### src/rtl/lv_fault_pkg.sv
// Shared types and defaults for the LV fault controller.
package lv_fault_pkg;

    localparam int unsigned ERR_NUM_DEF   = 16;
    localparam int unsigned FLT_CNT_W_DEF = 4;
    localparam int unsigned RCV_CNT_W_DEF = 8;
    localparam int unsigned CTRL_FSM_ST_W = 3;

    typedef enum logic [CTRL_FSM_ST_W-1:0] {
        PWR_DWN_ST  = 3'd0,
        WAIT_ST     = 3'd1,
        NML_ST      = 3'd2,
        FAILSAFE_ST = 3'd3,
        FAULT_ST    = 3'd4,
        RECOVER_ST  = 3'd5,
        CFG_ST      = 3'd6
    } ctrl_st_e;

endpackage

### src/rtl/lv_err_filter.sv
// Single-channel persistence filter. Only built when LV_FLT_FILTER_EN is defined.
`ifdef LV_FLT_FILTER_EN
module lv_err_filter #(
    parameter int unsigned FLT_CNT_W = 4
) (
    input  logic                 i_clk,
    input  logic                 i_rst_n,
    input  logic                 i_raw,
    input  logic                 i_mask,
    input  logic [FLT_CNT_W-1:0] i_thr,
    output logic                 o_flt
);

    logic [FLT_CNT_W-1:0] cnt_d, cnt_q;
    logic [FLT_CNT_W-1:0] thr_eff;
    logic                 flt_d, flt_q;

    // Count consecutive active cycles, saturating at the threshold (0 behaves as 1)
    always_comb begin
        thr_eff = (i_thr == '0) ? FLT_CNT_W'(1) : i_thr;
        cnt_d   = '0;
        flt_d   = 1'b0;
        if (i_raw && !i_mask) begin
            if (cnt_q >= thr_eff) begin
                cnt_d = cnt_q;
                flt_d = 1'b1;
            end else begin
                cnt_d = cnt_q + 1'b1;
                flt_d = (cnt_d == thr_eff);
            end
        end
    end

    // Counter and filtered-level registers
    always_ff @(posedge i_clk or negedge i_rst_n) begin
        if (!i_rst_n) begin
            cnt_q <= '0;
            flt_q <= 1'b0;
        end else begin
            cnt_q <= cnt_d;
            flt_q <= flt_d;
        end
    end

    assign o_flt = flt_q;

endmodule
`endif

### src/rtl/lv_fault_ctrl.sv
// LV operating-mode controller with generic error vector, sticky status, first-error
// capture and timed recovery. Define LV_FLT_FILTER_EN to build per-channel persistence
// filters; otherwise errors are qualified combinationally and i_flt_thr is ignored.
module lv_fault_ctrl
    import lv_fault_pkg::*;
#(
    parameter int unsigned ERR_NUM   = ERR_NUM_DEF,
    parameter int unsigned FLT_CNT_W = FLT_CNT_W_DEF,
    parameter int unsigned RCV_CNT_W = RCV_CNT_W_DEF,
    parameter int unsigned ERR_IDX_W = $clog2(ERR_NUM)
) (
    input  logic                     i_clk,
    input  logic                     i_rst_n,
    input  logic                     i_pwr_on,
    input  logic [ERR_NUM-1:0]       i_err_raw,
    input  logic [ERR_NUM-1:0]       i_err_mask,
    input  logic [ERR_NUM-1:0]       i_err_fatal,
    input  logic [ERR_NUM-1:0]       i_err_clr,
    input  logic [FLT_CNT_W-1:0]     i_flt_thr,
    input  logic [RCV_CNT_W-1:0]     i_rcv_time,
    input  logic                     i_reg_nml_en,
    input  logic                     i_reg_cfg_en,
    input  logic                     i_io_fsenb_n,
    input  logic                     i_hv_intb_n,
    output logic [ERR_NUM-1:0]       o_err_sts,
    output logic [ERR_IDX_W-1:0]     o_first_err_idx,
    output logic                     o_pwm_en,
    output logic                     o_fsc_en,
    output logic                     o_intb_n,
    output logic [CTRL_FSM_ST_W-1:0] o_cur_st
);

    logic [ERR_NUM-1:0] flt;
`ifdef LV_FLT_FILTER_EN
    logic [ERR_NUM-1:0] flt_reg;

    for (genvar g = 0; g < ERR_NUM; g++) begin : g_flt
        lv_err_filter #(
            .FLT_CNT_W (FLT_CNT_W)
        ) u_flt (
            .i_clk   (i_clk),
            .i_rst_n (i_rst_n),
            .i_raw   (i_err_raw[g]),
            .i_mask  (i_err_mask[g]),
            .i_thr   (i_flt_thr),
            .o_flt   (flt_reg[g])
        );
    end
    // Mask also gates the registered level so masking takes effect immediately
    assign flt = flt_reg & ~i_err_mask;
`else
    logic unused_flt_thr;
    assign unused_flt_thr = ^i_flt_thr;
    assign flt = i_err_raw & ~i_err_mask;
`endif

    ctrl_st_e               st_d, st_q;
    logic [RCV_CNT_W-1:0]   tmr_d, tmr_q;
    logic [ERR_NUM-1:0]     sts_d, sts_q;
    logic [ERR_IDX_W-1:0]   idx_d, idx_q, low_idx;
    logic                   pwm_d, pwm_q, fsc_d, fsc_q, intb_d, intb_q;
    logic                   any_err, any_fatal, lv_intb_n;

    assign any_err   = |sts_q;
    assign any_fatal = |(sts_q & i_err_fatal);

    // Sticky status: a live error always beats a simultaneous clear
    always_comb begin
        sts_d = flt | (sts_q & ~i_err_clr);
    end

    // Lowest set status bit
    always_comb begin
        low_idx = '0;
        for (int i = int'(ERR_NUM) - 1; i >= 0; i--) begin
            if (sts_q[i]) low_idx = ERR_IDX_W'(i);
        end
    end

    // Next state, recovery timer, first-error capture and next-state-derived outputs
    always_comb begin
        st_d  = st_q;
        tmr_d = tmr_q;
        idx_d = idx_q;
        if (!i_pwr_on) begin
            st_d = PWR_DWN_ST;
        end else begin
            case (st_q)
                PWR_DWN_ST:  st_d = WAIT_ST;
                WAIT_ST: begin
                    if (i_reg_nml_en && !any_err) st_d = i_io_fsenb_n ? NML_ST : FAILSAFE_ST;
                end
                NML_ST: begin
                    if (i_reg_cfg_en)       st_d = CFG_ST;
                    else if (any_err)       st_d = FAULT_ST;
                    else if (!i_io_fsenb_n) st_d = FAILSAFE_ST;
                end
                FAILSAFE_ST: begin
                    if (any_fatal)         st_d = FAULT_ST;
                    else if (i_io_fsenb_n) st_d = NML_ST;
                end
                FAULT_ST: begin
                    if (i_reg_cfg_en) begin
                        st_d = CFG_ST;
                    end else if (!any_err) begin
                        st_d  = RECOVER_ST;
                        tmr_d = i_rcv_time;
                    end
                end
                RECOVER_ST: begin
                    if (any_err)              st_d = FAULT_ST;
                    else if (tmr_q == '0)     st_d = i_io_fsenb_n ? NML_ST : FAILSAFE_ST;
                    else                      tmr_d = tmr_q - 1'b1;
                end
                CFG_ST: begin
                    if (!i_reg_cfg_en) begin
                        if (any_err) st_d = FAULT_ST;
                        else         st_d = i_io_fsenb_n ? NML_ST : FAILSAFE_ST;
                    end
                end
                default:     st_d = PWR_DWN_ST;
            endcase
        end

        if (st_q == PWR_DWN_ST) begin
            idx_d = '0;
        end else if ((st_q == NML_ST || st_q == FAILSAFE_ST) && st_d == FAULT_ST) begin
            idx_d = low_idx;
        end

        pwm_d     = (st_d == NML_ST) || (st_d == FAULT_ST && !any_fatal);
        fsc_d     = (st_d == FAILSAFE_ST);
        lv_intb_n = !((st_d == PWR_DWN_ST) || (st_d == WAIT_ST) || (st_d == FAULT_ST) ||
                      (st_d == RECOVER_ST) || (st_d == CFG_ST && any_err));
        intb_d    = lv_intb_n & i_hv_intb_n;
    end

    // State and output registers
    always_ff @(posedge i_clk or negedge i_rst_n) begin
        if (!i_rst_n) begin
            st_q   <= PWR_DWN_ST;
            tmr_q  <= '0;
            sts_q  <= '0;
            idx_q  <= '0;
            pwm_q  <= 1'b0;
            fsc_q  <= 1'b0;
            intb_q <= 1'b1;
        end else begin
            st_q   <= st_d;
            tmr_q  <= tmr_d;
            sts_q  <= sts_d;
            idx_q  <= idx_d;
            pwm_q  <= pwm_d;
            fsc_q  <= fsc_d;
            intb_q <= intb_d;
        end
    end

    assign o_err_sts       = sts_q;
    assign o_first_err_idx = idx_q;
    assign o_pwm_en        = pwm_q;
    assign o_fsc_en        = fsc_q;
    assign o_intb_n        = intb_q;
    assign o_cur_st        = st_q;

endmodule
### config.mk
export PLATFORM = asap7
export DESIGN_NAME = lv_fault_ctrl
export DESIGN_NICKNAME = d
export VERILOG_FILES = /design/src/rtl/lv_fault_pkg.sv /design/src/rtl/lv_err_filter.sv /design/src/rtl/lv_fault_ctrl.sv
export SDC_FILE = /design/constraint.sdc
export NUM_CORES = 1
export LEC_CHECK = 0
export BUFFER_PORTS_ARGS = -buffer_cell BUFx2_ASAP7_75t_R
export CELL_PAD_IN_SITES_DETAIL_PLACEMENT = 1
export CELL_PAD_IN_SITES_GLOBAL_PLACEMENT = 2
export CORE_MARGIN = 1
export CORE_UTILIZATION = 27
export CORNER = BC
export DETAILED_ROUTE_END_ITERATION = 16
export GPL_TIMING_DRIVEN = 1
export PLACE_DENSITY = 0.85
export SLEW_MARGIN = 0
export SYNTH_ARGS = -nofsm -noshare
export SYNTH_HDL_FRONTEND = slang
export SYNTH_HIERARCHICAL = 1
export SYNTH_MINIMUM_KEEP_SIZE = 0
export SYNTH_SLANG_ARGS = --single-unit
### constraint.sdc
# times in ps, capacitances in fF
create_clock -name i_clk -period 260 [get_ports i_clk]
set_clock_uncertainty 15 [all_clocks]
set_input_delay 26 -clock i_clk [delete_from_list [all_inputs] [get_ports i_clk]]
set_output_delay 26 -clock i_clk [all_outputs]
set_load 0.5 [all_outputs]
==> flow_summary.json <==
{
  "status": "finished with violations",
  "violations": "negative hold slack",
  "grt_first_pass_wirelength_microns": 1660,
  "ys_types": 37,
  "nets": 603,
  "grt_pass1_vias": 3552,
  "fp.dieH_microns": 12.9,
  "clock-sinks": 34,
  "fin_setup_tns_ps": 0,
  "die_x_microns": 12.9,
  "r2r_start": "o_err_sts[6]",
  "drc": 0,
  "layout-drive-gt1-share_pct": 63.1,
  "num_vias": 3431,
  "maxSlewViolCount": 0,
  "diodes": 0,
  "synthCells": 232,
  "min_path_type": "in -> async",
  "p_leak_nw": 29.7,
  "clk_pin_slew_ps": 17,
  "area_delta_synth_final_pct": 73.6,
  "power_density_nw_per_um2": 9390,
  "h-tree-depth": 2,
  "hpwl_microns": 732,
  "routabilityCongestion": 0.559,
  "fin_crit_sh_pct": 99.9,
  "grt_setup_unrepaired": "yes",
  "n_fill_cell": 863,
  "cp-start-kind": "flop",
  "slew_headroom_pct": 64.3,
  "syn_area_per_cell_sq_um": 0.137,
  "cts_root_buffer": "BUFx4",
  "clock_latency_ps": 42,
  "ir_drop_v": 0.00468,
  "crit_required_ps": 273,
  "max_clock_freq_mhz": 3850,
  "r2r_cells": 8,
  "r2r_slack_ps": 0.1,
  "port_buffers": 104,
  "r2r-end": "o_first_err_idx[3]",
  "synth_area_sq_um": 31.8,
  "critPathMaxFanout": 5,
  "fp.coreArea_sq_um": 114,
  "finalHoldViolCount": 3,
  "grt_max_degree": 35,
  "crit_arrival_ps": 272,
  "ant_nets": 0,
  "routed_wl_microns": 1110,
  "start_util_pct": 28.0,
  "rows": 39,
  "numCtsBuffers": 5,
  "dr.pass1.iters": 3,
  "grt.overflow.total": 0,
  "dieArea_sq_um": 165,
  "max_slew.worst_pin.slew_ps": 114,
  "wl_per_cell_microns": 1.85,
  "criticalPathCategory": "reg -> reg",
  "setup_violations": 0,
  "cts_buffer_depth": 2,
  "worst_hold_slack_ps": -0.373,
  "power.total_uw": 519,
  "grt_usage_pct": 7.89,
  "finalCriticalPeriod_ps": 260,
  "io_pins": 109,
  "tritoncts": "built",
  "synth.yosys.seq_area_share_pct": 40.5,
  "ys_warn_count": 32,
  "synth_seq_cells": 34,
  "drv_cap": 0,
  "viasPerCell": 5.73,
  "crit_path_end_kind": "flop",
  "drt_iter0_markers": 51
}
[cells by family after synthesis]
family | count (synthesis) | share of synthesized area, %
AOI/OAI and AO/OA | 78 | 30.7
and+or+nand+nor | 62 | 18.7
buffers and inverters | 57 | 9.94
DFF | 34 | 40.5
other | 1 | 0.137
[Yosys cell counts (all sizes together)]
| master | number | area share, % |
|---|---|---|
| OR3 | 4 | 1.1 |
| AO31 | 1 | 0.73 |
| AND2 | 14 | 3.8 |
| OA31 | 3 | 2.1 |
| TIEHI | 1 | 0.14 |
| OR5 | 1 | 0.37 |
| BUF | 6 | 1.9 |
| OA21 | 8 | 2.6 |
| AOI21 | 6 | 2.2 |
| INV | 51 | 8.0 |
| AO22 | 10 | 4.2 |
| AO21 | 14 | 3.8 |
| AO33 | 1 | 0.46 |
| OA211 | 8 | 2.9 |
| NOR2 | 6 | 1.8 |
| AND3 | 11 | 3.1 |
| NAND3 | 2 | 1.0 |
| DFFASRHQN | 34 | 40 |
| OR4 | 3 | 1.1 |
| AO32 | 6 | 2.2 |
| AND4 | 9 | 3.1 |
| OAI22 | 18 | 8.2 |
| OAI21 | 1 | 0.37 |
| NAND2 | 9 | 2.5 |
| OR2 | 2 | 0.55 |
| AO221 | 2 | 0.96 |
| AND5 | 1 | 0.37 |
[flip-flops by register name (all words and copies together) (netlist names)]
register         count
o_cur_st             3
o_fsc_en             1
o_err_sts           16
o_intb_n             1
o_pwm_en             1
o_first_err_idx      4
tmr_q                8
[layout make-up]
cell class | instances | area, sq um | share of cell area [%]
sequential | 34 | 12.9 | 23.3
tie | 34 | 1.49 | 2.69
timing repair buffer | 254 | 19.3 | 34.8
multi-input combinational | 140 | 15.8 | 28.5
clock inverter | 1 | 0.0729 | 0.132
clock buffer | 7 | 0.977 | 1.77
tap | 78 | 2.27 | 4.11
inverter | 51 | 2.55 | 4.61
[cell usage in the layout (no fill, tap or decap), types with 5 or more instances in the layout]
cell and n:
OA21x2 8, OA211x2 8, AO21x1 14, TIEHIx1 34, INVx2 17, AO32x1 6, AND3x1 10, INVx1 33
NOR2x1 5, OAI22x1 18, NAND2x1 9, AOI21x1 6, BUFx4 5, DFFASRHQNx1 34, BUFx3 36, BUFx2 215
AND2x2 14, AND4x2 5, AO22x1 8
[critical path: stages, from the launching register on]
cell and delay (ps):
DFFASRHQNx1 45, BUFx3 18, INVx2 5, AO22x1 20
OR4x2 30, OR5x1 33, OA211x2 33, NAND3x1 20
AO33x2 24
[metal layers]
layer,track usage (%),vias up,wire length (microns)
M1,-,1363,-
M6,0,0,0
M7,0,-,0
M4,2.75,82,69
M5,3.12,0,79
M2,14.6,1829,370
M3,17.7,157,590
[what timing repair did]
item                                   CTS  global route
endpoints found under the hold margin   61             3
setup endpoints to repair                1             9
pin swaps                                0             8
cloned                                   0             1
hold buffers                           101             9
setup buffers                            4            11
resized for setup                        0             2
[worst max path at each step]
stage | startpoint | endpoint | cells past startpoint
floorplan | o_err_sts[3] | o_first_err_idx[3] | 8
global placement | o_err_sts[7] | o_first_err_idx[3] | 7
detailed placement | o_err_sts[4] | o_first_err_idx[3] | 7
CTS | o_err_sts[8] | o_first_err_idx[3] | 7
global route | o_err_sts[6] | o_first_err_idx[3] | 8
finish | o_err_sts[6] | o_first_err_idx[3] | 8
[metrics by stage]
step                utilization [%]  area [sq um]  hold WS (ps)  setup WS (ps)  instances
finish                         48.6          55.3        -0.373          0.146        599
global route                   48.6          55.3          1.88          -4.52        599
CTS                            47.1          53.6         -14.5          0.123        578
detailed placement             39.3          44.7          17.7           2.24        465
global placement               39.3          44.7          17.7           3.04        465
floorplan                         -          33.3         -14.8           2.71        265
[where the power goes]
group	internal [mW]	switching, mW
Clock	0.0997	0.0726
Sequential	0.153	0.0131
Combinational	0.110	0.0710
Total	0.362	0.157
Note: power is estimated with default switching activity, not from simulation.
